--- src/rtl/store_merge_rmw.sv ---
// Store path in front of a single-port word SRAM that has no byte write-enables.
// Aligned word stores write directly. Byte and halfword stores read the word, merge the new lane in, and write it back.
module store_merge_rmw #(
  parameter int ADDR_W   = 8,
  parameter int READ_LAT = 1
) (
  input  logic              clk,
  input  logic              rst_n,
  input  logic              req_valid,
  output logic              req_ready,
  input  logic [ADDR_W+1:0] req_addr,
  input  logic [31:0]       req_data,
  input  logic [1:0]        req_conf,
  output logic              resp_valid,
  output logic              resp_err,
  output logic              sram_en,
  output logic              sram_we,
  output logic [ADDR_W-1:0] sram_addr,
  output logic [31:0]       sram_wdata,
  input  logic [31:0]       sram_rdata,
  output logic [2:0]        dbg_state
);

  // Request handshake: a request is taken when req_valid && req_ready at a rising edge.
  // req_ready is high only in IDLE, and a request held while busy is dropped.
  // resp_valid pulses for exactly one cycle per accepted request. resp_err is meaningful only with it.

  localparam int CNT_W = (READ_LAT > 1) ? $clog2(READ_LAT) : 1;

  typedef enum logic [2:0] {
    S_IDLE  = 3'd0,
    S_READ  = 3'd1,
    S_WAIT  = 3'd2,
    S_WRITE = 3'd3,
    S_ERR   = 3'd4
  } state_e;

  state_e             state_q, state_d;
  logic [CNT_W-1:0]   cnt_q;
  logic [ADDR_W-1:0]  waddr_q;
  logic [1:0]         off_q;
  logic               half_q;
  logic [31:0]        wdata_q;
  logic               accept;
  logic               req_bad;
  logic [31:0]        merged;

  assign accept = req_valid && (state_q == S_IDLE);

  // Error checks are listed in priority order. Every one of them leads to ERR.
  always_comb begin
    req_bad = 1'b0;
    if (req_conf == 2'b11)                            req_bad = 1'b1;
    else if (req_conf == 2'b01 && req_addr[0])        req_bad = 1'b1;
    else if (req_conf == 2'b10 && req_addr[1:0] != 0) req_bad = 1'b1;
  end

  always_ff @(posedge clk or negedge rst_n) begin
    if (!rst_n) state_q <= S_IDLE;
    else        state_q <= state_d;
  end

  always_comb begin
    state_d = S_IDLE;
    case (state_q)
      S_IDLE: begin
        if (!accept)                 state_d = S_IDLE;
        else if (req_bad)            state_d = S_ERR;
        else if (req_conf == 2'b10)  state_d = S_WRITE;
        else                         state_d = S_READ;
      end
      S_READ:  state_d = S_WAIT;
      S_WAIT:  state_d = (cnt_q == '0) ? S_WRITE : S_WAIT;
      S_WRITE: state_d = S_IDLE;
      S_ERR:   state_d = S_IDLE;
      default: state_d = S_IDLE;
    endcase
  end

  // The store data sits right-justified in wdata_q until the read word arrives.
  always_comb begin
    merged = sram_rdata;
    if (half_q) begin
      if (off_q[1]) merged[31:16] = wdata_q[15:0];
      else          merged[15:0]  = wdata_q[15:0];
    end else begin
      merged[{off_q, 3'b000} +: 8] = wdata_q[7:0];
    end
  end

  always_ff @(posedge clk or negedge rst_n) begin
    if (!rst_n) begin
      cnt_q   <= '0;
      waddr_q <= '0;
      off_q   <= '0;
      half_q  <= 1'b0;
      wdata_q <= '0;
    end else begin
      if (accept) begin
        waddr_q <= req_addr[ADDR_W+1:2];
        off_q   <= req_addr[1:0];
        half_q  <= req_conf[0];
        wdata_q <= req_data;
      end
      if (state_q == S_READ) begin
        cnt_q <= CNT_W'(READ_LAT - 1);
      end else if (state_q == S_WAIT) begin
        if (cnt_q == '0) wdata_q <= merged;
        else             cnt_q   <= cnt_q - 1'b1;
      end
    end
  end

  always_comb begin
    req_ready  = (state_q == S_IDLE);
    sram_en    = (state_q == S_READ) || (state_q == S_WRITE);
    sram_we    = (state_q == S_WRITE);
    resp_valid = (state_q == S_WRITE) || (state_q == S_ERR);
    resp_err   = (state_q == S_ERR);
    sram_addr  = waddr_q;
    sram_wdata = wdata_q;
    dbg_state  = state_q;
  end

endmodule

--- config.mk ---
export PLATFORM = ihp-sg13g2
export DESIGN_NAME = store_merge_rmw
export DESIGN_NICKNAME = d
export VERILOG_FILES = /design/src/rtl/store_merge_rmw.sv
export SDC_FILE = /design/constraint.sdc
export NUM_CORES = 1
export LEC_CHECK = 0
export BUFFER_PORTS_ARGS = -buffer_cell sg13g2_buf_2
export CORE_MARGIN = 22
export CORE_UTILIZATION = 45
export CTS_BUF_LIST = sg13g2_buf_8
export DETAILED_ROUTE_END_ITERATION = 16
export GPL_ROUTABILITY_DRIVEN = 1
export PLACE_DENSITY = 0.79
export SYNTH_ARGS = -nofsm -noshare
export SYNTH_HDL_FRONTEND = slang
export SYNTH_SLANG_ARGS = --single-unit
--- constraint.sdc ---
create_clock -name clk -period 1 [get_ports clk]
set_clock_uncertainty 0.15 [all_clocks]
set_input_delay 0.05 -clock clk [delete_from_list [all_inputs] [get_ports clk]]
set_output_delay 0.05 -clock clk [all_outputs]
set_load 0.01 [all_outputs]
==> reports/results.tsv, run 1 <==
stage	metric	value	unit
run_status	outcome	finished, violations left	
run_status	failing checks	negative setup slack	
power	leakage power	233	nW
setup_path	critical path class	flip-flop to flip-flop	
grt	grt total ovfl	0	
grt	GR Util All Layers	8.99	%
floorplan	Tapcells	0	
sta	Slew Viols, Final	0	
cells_and_area	share of cells above drive strength 1	36.2	%
yosys	largest family of logic cells by synthesized area	compound AO/OA/AOI/OAI gates	
cts	Inserted Clock Buffers	9	
setup_path	CP endpoint kind	flip-flop	
place	area of placed instances	6120	µm²
setup_path	worst flop-to-flop path startpoint	dbg_state[2]$_DFF_PN0_	
setup_path	Req. time, crit path	0.90	ns
place	IO buf count	126	
yosys	Mapped Area	4670	µm²
yosys	simple-gate share of the synthesized area	13.8	%
worst_hold_path	Hold Crit Class	input pin to flip-flop	
cells_and_area	fin nets	579	
yosys	xor and xnor fraction of the mapped netlist area	0	%
place	DP HPWL	10900	µm
route	Detail Route Antenna Nets	0	
grt	largest net degree at the start of global routing	9	
yosys	sequential-to-total area share from yosys stat	48.3	%
yosys	library cells used by synthesis	27	
setup_path	cell count of the worst reg-to-reg path	5	
sta	slack of the critical path	-0.0924	ns
setup_path	CP Launch Type	flip-flop	
sta	RSZ-0062 raised after global routing	true	
setup_path	cell mode on critical path	buf_16	
cells_and_area	Area growth syn-to-layout	60.5	%
sta	setup_tns	-2.58	ns
floorplan	die height	146	µm
setup_path	Critical Path Max Stage Delay	0.19	ns
power	VDD IR max	12900	µV
setup_path	r2r setup slk	-0.09	ns
sta	fin crit share	109	%
worst_hold_path	HP Start	sram_rdata[13]	
sta	Slew @ Worst Pin	0.221	ns
floorplan	Cell Rows	26	
yosys	cell taking the most area after synthesis	dfrbpq_1	
yosys	syn_nets	351	
route	Avg WL per Cell	28.0	µm
yosys	Compound-Gate Fraction of Synth Area	16.8	%
grt	initial antenna violation count	0	
route	DR pass1 iterations	5	
setup_path	critical path data arrival time	1.00	ns
cts	CTS tree	done	
floorplan	Starting Density	46.7	%
cts	Clock Path Buffers	2	
setup_path	CP Max Fanout	8	
floorplan	die area	21300	µm²
sta	final hold violation count	0	
sta	max-fanout violation count	0	
floorplan	CORE AREA	10000	µm²
cells_and_area	# diodes	0	
sta	fmax	915	MHz
cts	Worst-Skew Late Latency	0.18	ns
floorplan	Die X-Extent	146	µm
cells_and_area	commonest cells after routing, fill and taps aside	137 x buf_2, 60 x dlygate4sd3_1, 43 x o21ai_1, 40 x dfrbpq_1, 34 x mux2_1	
cells_and_area	commonest non-fill, non-tap cell in the layout	buf_2	
setup_path	end of the worst register-to-register path	off_q[0]$_DFFE_PN0P_	
worst_hold_path	worst hold path depth	4	
yosys	top cell type's share of synthesized area	48.3	%
yosys	mux contribution to synthesized area	13.2	%
worst_hold_path	WHS Endpoint	sram_wdata[13]$_DFFE_PN0P_	
cts	CTS sink count	46	
setup_path	Critical Path Slowest Stage Cell	dfrbpq_2	
route	# DRC	0	
route	via count	2835	
yosys	Avg Cell Area, Syn	17.2	µm²
route	final wirelength	14100	µm
route	DRT iter0 DRCs	173	
floorplan	IO Pins	127	
cells_and_area	# fillers	425	
cts	clk slew on worst S/H paths	0.03	ns
cts	Clock Tree Root	buf_8	
cts	CTS H-tree lvls	3	
sta	worst rel slew slack	91.2	%
run	total of max-cap violations	0	
route	detailed-route vias per instance	5.61	
sta	endpoints failing setup	44	
yosys	#FFs+latches synth	46	
yosys	Mapped Cells	272	
yosys	Yosys warning count	1	
grt	first-pass GRT wire length	21000	µm
place	GP Congestion	0.570	
setup_path	crit path cell chain	nor3_2, and2_2, buf_16, buf_16, mux2_1	
sta	minimum clock period	1.09	ns
power	power per cell area	1340	nW/µm²
yosys	largest cells by area after synthesis	dfrbpq_1 48%, mux2_1 13%, o21ai_1 8.4%	
grt	vias in the first global route	2936	
cells_and_area	final instance area	7490	µm²
==> timing repair <==
item / 4_1_cts / 5_1_grt
pin swaps: 21 / 13
hold buffers: 60 / 0
setup buffers: 5 / 0
endpoints found under the setup margin: 47 / 47
hold endpoints to repair: 48 / 0
gates resized for setup: 13 / 8
==> worst max-delay path: cells and delay by family (launching register included) <==
kind,cells,cell delay (ns)
DFF,1,0.19
buffers and inverters,2,0.16
muxes,1,0.16
and+or+nand+nor,2,0.31
==> cell families (layout without fill, tap and decap cells) <==
kind of cell	Yosys count	after routing
flops	46	46
buf+inv	45	278
simple gates	68	68
compound gates	79	79
mux	34	34
==> state kept, by name, indices dropped and copies added, names as in the netlist <==
register    cells
sram_addr       8
sram_wdata     32
dbg_state       3
off_q           2
half_q          1
==> metrics by stage <==
step | hold WS (ns) | power [mW] | setup slack, ns | utilization, % | instances
2_1_floorplan | -0.00439 | 6.69 | -0.0436 | - | 272
3_3_place_gp | 0.0746 | 8.26 | -0.0564 | 61.2 | 424
3_5_place_dp | 0.0756 | 8.42 | -0.127 | 61.2 | 424
4_1_cts | 0.00921 | 9.90 | -0.0766 | 74.3 | 505
5_1_grt | 0.0172 | 10.6 | -0.125 | 74.9 | 505
6_report | 0.0182 | 10.0 | -0.0924 | 74.9 | 505
==> how the worst max path moves through the flow <==
stage,from,end,slack [ns],cells past startpoint
global route,dbg_state[1]$_DFF_PN0_,sram_wdata[9]$_DFFE_PN0P_,-0.12,7
floorplan,dbg_state[1]$_DFF_PN0_,sram_addr[1]$_DFFE_PN0P_,-0.04,6
finish,dbg_state[2]$_DFF_PN0_,off_q[0]$_DFFE_PN0P_,-0.09,5
detailed placement,dbg_state[2]$_DFF_PN0_,sram_addr[6]$_DFFE_PN0P_,-0.13,4
global placement,off_q[1]$_DFFE_PN0P_,sram_wdata[21]$_DFF_PN0_,-0.06,4
CTS,dbg_state[1]$_DFF_PN0_,sram_addr[7]$_DFFE_PN0P_,-0.08,5
==> routing by layer <==
| layer | vias to the layer above | track usage [%] | routed length, µm |
|---|---|---|---|
| Metal5 | - | 0 | 0 |
| Metal4 | 0 | 0.456 | 582 |
| Metal3 | 105 | 13.2 | 5870 |
| Metal2 | 1270 | 23.6 | 7660 |
| Metal1 | 1460 | - | - |
==> cells in the mapped netlist, drive strengths merged <==
| cell | instances |
|---|---|
| dfrbpq | 46 |
| o21ai | 43 |
| mux2 | 34 |
| a22oi | 32 |
| inv | 26 |
| nand2 | 22 |
| buf | 19 |
| nand2b | 10 |
| nand3 | 10 |
| nand3b | 10 |
| and2 | 5 |
| nor2 | 4 |
| a21oi | 3 |
| nor2b | 2 |
| nor3 | 2 |
| a21o | 1 |
| and3 | 1 |
| or2 | 1 |
| or3 | 1 |
==> final cells by class <==
class / instances / area [µm²] / area share, %
clock buffers: 9 / 212 / 2.83
clock inverters: 7 / 38.1 / 0.508
inverters: 26 / 142 / 1.89
multi-input cells: 181 / 2060 / 27.5
flip-flops and latches: 46 / 2260 / 30.2
repair buffers: 236 / 2780 / 37.1
==> power by group <==
part | switching [mW] | total [mW] | internal [mW]
Clock | 0.487 | 1.17 | 0.683
Sequential | 0.431 | 4.26 | 3.82
Combinational | 2.18 | 4.61 | 2.43
No activity file was read; power rests on OpenSTA's default activity.
==> run 2: changes to the inputs <==
HOLD_SLACK_MARGIN = 0.12   (was not set)
==> run 2 against run 1 <==
- flip-flop and latch count unchanged
- non-clock buffer count rose by 20
- core utilization up 3.4 points
- count of clock-buffer cells in the layout stayed put
- the run still ends with negative setup slack unresolved
- final cell count up 4.0%
- critical path type unchanged
==> reports/results.tsv, run 2 (synthesis gave the netlist of run 1 again) <==
stage	metric	value	unit	change
route	Metal2 WL	8400	µm	+9.7%
cts	Inserted Clock Buffers	9		unchanged
grt	initial antenna violation count	0		unchanged
route	final wirelength	15100	µm	+7.2%
cells_and_area	commonest cells after routing, fill and taps aside	137 x buf_2, 78 x dlygate4sd3_1, 43 x o21ai_1, 40 x dfrbpq_1, 34 x mux2_1		
floorplan	Tapcells	0		unchanged
route	Detail Route Antenna Nets	0		unchanged
power	leakage power	225	nW	-3.3%
cts	Worst-Skew Late Latency	0.17	ns	about the same
sta	fmax	917	MHz	+0.17%
cells_and_area	max reg flops	32		unchanged
cts	Clock Tree Root	buf_8		
place	DP HPWL	10900	µm	unchanged
setup_path	critical path data arrival time	1.00	ns	about the same
floorplan	die height	146	µm	unchanged
floorplan	IO Pins	127		unchanged
run_status	outcome	finished, violations left		
sta	slack of the critical path	-0.0906	ns	+0.00187 ns
sta	final hold violation count	0		unchanged
cells_and_area	utilization after layout	78.4	%	+3.4 points
cells_and_area	share of cells above drive strength 1	35.0	%	-1.2 points
route	Avg WL per Cell	28.8	µm	+3.1%
route	via count	2923		+3.1%
floorplan	Die X-Extent	146	µm	unchanged
setup_path	cell count of the worst reg-to-reg path	5		unchanged
grt	GR Util All Layers	9.51	%	+0.52 points
cells_and_area	commonest non-fill, non-tap cell in the layout	buf_2		
grt	largest net degree at the start of global routing	9		unchanged
cells_and_area	fin nets	599		+3.5%
run	total of max-cap violations	0		unchanged
sta	max-fanout violation count	0		unchanged
floorplan	die area	21300	µm²	unchanged
sta	hold slack	0.127	ns	+0.109 ns
route	Routed Metal3 length	5980	µm	+1.9%
floorplan	Cell Rows	26		unchanged
cts	Clock Path Buffers	2		unchanged
cells_and_area	Area growth syn-to-layout	67.8	%	
worst_hold_path	Hold Crit Class	input pin to flip-flop		
cts	CTS sink count	46		unchanged
grt	grt total ovfl	0		unchanged
run_status	failing checks	negative setup slack		
route	DR pass1 iterations	4		-1
cells_and_area	Register Area	2260	µm²	unchanged
setup_path	CP endpoint kind	flip-flop		
sta	Slew @ Worst Pin	0.217	ns	-0.00332 ns
cells_and_area	# diodes	0		unchanged
place	IO buf count	126		unchanged
route	detailed-route vias per instance	5.57		-0.82%
cells_and_area	multi-input logic area	2060	µm²	+0.18%
setup_path	CP Launch Type	flip-flop		
setup_path	CP Max Fanout	8		unchanged
floorplan	Starting Density	46.7	%	unchanged
sta	worst rel slew slack	91.3	%	+0.13 points
worst_hold_path	worst hold path depth	4		unchanged
cells_and_area	Post-Layout Cell Count	525		+4.0%
setup_path	Req. time, crit path	0.91	ns	about the same
floorplan	CORE AREA	10000	µm²	unchanged
route	Metal4 routed WL	746	µm	+28%
cts	clk slew on worst S/H paths	0.03	ns	about the same
place	GP Congestion	0.570		unchanged
cells_and_area	# fillers	376		-12%
sta	fin crit share	109	%	-0.19 points
power	power per cell area	1300	nW/µm²	-3.3%
power	VDD IR max	14000	µV	+8.5%
cts	CTS H-tree lvls	3		unchanged
sta	minimum clock period	1.09	ns	-0.00187 ns
grt	vias in the first global route	3020		+2.9%
cts	CTS tree	done		
sta	Slew Viols, Final	0		unchanged
route	# DRC	0		unchanged
setup_path	critical path class	flip-flop to flip-flop		
place	Placed Cells	424		unchanged
sta	endpoints failing setup	46		+4.5%
route	DRT iter0 DRCs	236		+36%
grt	first-pass GRT wire length	22100	µm	+5.4%
sta	RSZ-0062 raised after global routing	true		
run 2: cell types whose count changed in the layout (fill, tap and decap cells not counted):
cell           delta
buf_16            +1
buf_1             +2
buf_4             -1
dlygate4sd3_1    +18
nand2_2           +1
nand2_1           -1
run 2: critical path, cell delays in order, from the launching register on:
cell      delay [ns]
dfrbpq_2        0.19
nor3_2          0.13
and2_2          0.16
buf_2           0.09
buf_8           0.08
mux2_1          0.16
run 2: cell type report:
| type | count | area share, % |
|---|---|---|
| repair buffers | 256 | 39.8 |
| flip-flops and latches | 46 | 28.9 |
| multi-input cells | 181 | 26.3 |
| clock buffers | 9 | 2.71 |
| inverters | 26 | 1.81 |
| clock inverters | 7 | 0.486 |
run 2: worst paths after layout:
kind                                     startpoint                         end  slack [ns]
setup reg to reg             dbg_state[2]$_DFF_PN0_    sram_addr[6]$_DFFE_PN0P_       -0.09
hold / removal                            req_valid          half_q$_DFFE_PN0P_        0.13
min in group asynchronous                     rst_n    sram_addr[3]$_DFFE_PN0P_        0.31
max in group asynchronous                     rst_n  sram_wdata[14]$_DFFE_PN0P_        0.07
setup / recovery             dbg_state[2]$_DFF_PN0_    sram_addr[6]$_DFFE_PN0P_       -0.09
hold reg to reg            sram_addr[5]$_DFFE_PN0P_    sram_addr[5]$_DFFE_PN0P_        0.17
run 2: routing by layer:
layer | track usage (%) | up-vias | share of wire, %
Metal5 | 0 | - | 0
Metal4 | 0.586 | 0 | 4.9
Metal3 | 13.3 | 101 | 40
Metal2 | 25.8 | 1323 | 56
Metal1 | - | 1499 | -
run 2: metrics by stage:
stage          cell area [µm²]  setup TNS [ns]  setup slack, ns  power, mW
4_1_cts                   7710           -1.67          -0.0766       9.94
6_report                  7840           -2.57          -0.0906       10.2
3_5_place_dp              6120           -3.01           -0.127       8.42
2_1_floorplan             4710          -0.484          -0.0436       6.69
5_1_grt                   7840           -4.48           -0.128       10.7
3_3_place_gp              6120           -1.05          -0.0564       8.26
run 2: power breakdown:
| group | switching [mW] | internal (mW) |
|---|---|---|
| clock network | 0.494 | 0.683 |
| registers | 0.437 | 3.82 |
| logic | 2.20 | 2.51 |
run 2: what timing repair did:
item	CTS	global route
pin swaps	21	17
setup buffers	5	2
gates resized for setup	13	10
endpoints found under the setup margin	47	47
hold buffers	77	1
hold endpoints to repair	56	2
==> run 3: changes to the inputs <==
CORE_UTILIZATION = 40   (was 45)
PLACE_DENSITY = 0.71   (was 0.79)
SKIP_CTS_REPAIR_TIMING = 1   (was not set)
==> run 3 against run 2 <==
- design area about the same
- maximum frequency increased by 0.89%
- wire length grew 1.8%
- final cell count rose by 0.38%
- critical path depth unchanged
- the run still ends with negative setup slack unresolved
- global-route usage decreased by 2.0 points
- register-to-register slack is essentially flat
- first-iteration DRC count shrank 16%
- via count is 0.82% higher
==> reports/results.tsv, run 3 (synthesis gave the netlist of run 1 again) <==
stage	metric	value	unit	change
run_status	outcome	finished, violations left		
run_status	failing checks	negative setup slack		
route	detailed-route vias per instance	5.59		+0.44%
setup_path	CP Max Fanout	7		-1
sta	max-fanout violation count	0		unchanged
sta	slack of the critical path	-0.0809	ns	+0.00965 ns
floorplan	die area	23100	µm²	+8.7%
floorplan	Die X-Extent	152	µm	+4.2%
cells_and_area	# diodes	0		unchanged
setup_path	r2r setup slk	-0.08	ns	about the same
cells_and_area	multi-input logic area	2060	µm²	+0.18%
setup_path	critical path class	flip-flop to flip-flop		
cells_and_area	share of cells above drive strength 1	34.9	%	-0.13 points
route	DR pass1 iterations	4		unchanged
route	final wirelength	15400	µm	+1.8%
grt	vias in the first global route	2690		-11%
route	Metal4 routed WL	516	µm	-31%
cells_and_area	Register Area	2260	µm²	about the same
setup_path	crit path cell chain	nor3_2, and2_2, buf_8, buf_16, mux2_1		
cts	CTS H-tree lvls	3		unchanged
route	DRT iter0 DRCs	199		-16%
cells_and_area	commonest non-fill, non-tap cell in the layout	buf_2		
power	leakage power	304	nW	+35%
setup_path	worst flop-to-flop path startpoint	dbg_state[2]$_DFF_PN0_		
setup_path	end of the worst register-to-register path	off_q[0]$_DFFE_PN0P_		
worst_hold_path	HP Start	req_valid		
worst_hold_path	WHS Endpoint	dbg_state[2]$_DFF_PN0_		
sta	Slew @ Worst Pin	0.256	ns	+0.0389 ns
power	power per cell area	1300	nW/µm²	+0.23%
cells_and_area	final instance area	7830	µm²	about the same
cells_and_area	max reg flops	32		unchanged
cts	Inserted Clock Buffers	9		unchanged
grt	largest net degree at the start of global routing	9		unchanged
sta	Slew Viols, Final	0		unchanged
floorplan	CORE AREA	11400	µm²	+14%
setup_path	Req. time, crit path	0.90	ns	about the same
cells_and_area	Area growth syn-to-layout	67.8	%	about the same
sta	RSZ-0062 raised after global routing	true		
worst_hold_path	Hold Crit Class	input pin to flip-flop		
route	via count	2947		+0.82%
grt	GR Util All Layers	7.52	%	-2.0 points
place	worst slack, placed	-0.110	ns	+0.0169 ns
setup_path	Critical Path Max Stage Delay	0.19	ns	about the same
power	VDD IR max	13200	µV	-5.8%
sta	fin crit share	108	%	-0.97 points
route	Metal2 WL	8570	µm	+2.0%
cells_and_area	commonest cells after routing, fill and taps aside	137 x buf_2, 78 x dlygate4sd3_1, 43 x o21ai_1, 41 x dfrbpq_1, 34 x mux2_1		
sta	endpoints failing setup	47		+2.2%
place	area of placed instances	6060	µm²	-0.92%
cells_and_area	# fillers	519		+38%
cts	clk slew on worst S/H paths	0.03	ns	about the same
cts	CTS sink count	46		unchanged
route	Detail Route Antenna Nets	0		unchanged
setup_path	critical path data arrival time	0.98	ns	-0.02 ns
sta	worst rel slew slack	89.8	%	-1.6 points
setup_path	cell count of the worst reg-to-reg path	5		unchanged
route	Routed Metal3 length	6330	µm	+5.7%
cts	Clock Path Buffers	2		unchanged
place	IO buf count	126		unchanged
setup_path	CP Launch Type	flip-flop		
grt	initial antenna violation count	0		unchanged
grt	grt total ovfl	0		unchanged
floorplan	IO Pins	127		unchanged
floorplan	Tapcells	0		unchanged
cts	Clock Tree Root	buf_8		
route	# DRC	0		unchanged
floorplan	Starting Density	41.0	%	-5.7 points
floorplan	Cell Rows	28		+7.7%
sta	final hold violation count	0		unchanged
route	Avg WL per Cell	29.2	µm	+1.4%
place	DP HPWL	10900	µm	+0.53%
floorplan	die height	152	µm	+4.2%
setup_path	Worst Path Buf+Inv	2		unchanged
setup_path	CP endpoint kind	flip-flop		
setup_path	Critical Path Slowest Stage Cell	dfrbpq_2		
sta	fmax	925	MHz	+0.89%
setup_path	delay-heaviest family, CP	simple AND/OR/NAND/NOR gates		
cells_and_area	fin nets	601		+0.33%
sta	minimum clock period	1.08	ns	-0.00965 ns
cts	CTS tree	done		
cts	Worst-Skew Late Latency	0.17	ns	about the same
worst_hold_path	worst hold path depth	4		unchanged
place	GP Congestion	0.581		+1.9%
grt	first-pass GRT wire length	19000	µm	-14%
run	total of max-cap violations	0		unchanged
## run 3: cell count changes in the layout (fill, tap and decap cells not counted), sizes merged
cell and change:
buf +2
## run 3: final cells by class
class	instances	share of cell area, %
Timing Repair Buffer	258	39.8
Sequential cell	46	28.9
Multi-Input combinational cell	181	26.4
Clock buffer	9	2.71
Inverter	26	1.81
Clock inverter	7	0.486
## run 3: per-stage QoR
stage | setup TNS [ns] | hold slack (ns) | util (%) | power [mW] | cells
2_1_floorplan | -0.484 | -0.00439 | - | 6.69 | 272
3_3_place_gp | -1.93 | 0.0741 | 53.3 | 8.21 | 424
3_5_place_dp | -3.42 | 0.0803 | 53.3 | 8.33 | 424
4_1_cts | -4.29 | -0.111 | 55.5 | 9.51 | 440
5_1_grt | -4.54 | 0.141 | 68.8 | 10.7 | 527
6_report | -2.19 | 0.151 | 68.8 | 10.2 | 527
## run 3: power by group
| part | switching (mW) | internal, mW |
|---|---|---|
| Clock | 0.495 | 0.683 |
| Combinational | 2.24 | 2.51 |
| Sequential | 0.426 | 3.82 |
| Total | 3.16 | 7.01 |
## run 3: layer usage
layer / vias up / share of wire [%] / global-route usage [%]
Metal5: - / 0 / 0
Metal1: 1501 / - / -
Metal3: 101 / 41 / 12.1
Metal4: 0 / 3.3 / 0
Metal2: 1345 / 56 / 18.8
## run 3: worst max path at each step
stage | start | endpoint | slack, ns | cells past startpoint
floorplan | dbg_state[1]$_DFF_PN0_ | sram_addr[1]$_DFFE_PN0P_ | -0.04 | 6
global placement | dbg_state[2]$_DFF_PN0_ | sram_wdata[7]$_DFFE_PN0P_ | -0.07 | 6
detailed placement | off_q[1]$_DFFE_PN0P_ | sram_wdata[18]$_DFF_PN0_ | -0.11 | 4
CTS | dbg_state[1]$_DFF_PN0_ | resp_valid | -0.18 | 7
global route | dbg_state[0]$_DFF_PN0_ | sram_wdata[14]$_DFFE_PN0P_ | -0.14 | 6
finish | dbg_state[2]$_DFF_PN0_ | off_q[0]$_DFFE_PN0P_ | -0.08 | 5
## run 3: worst register-to-register path, stage delays in order (launching register included)
cell and delay [ns]:
dfrbpq_2 0.19, nor3_2 0.11, and2_2 0.18, buf_8 0.10, buf_16 0.07, mux2_1 0.16
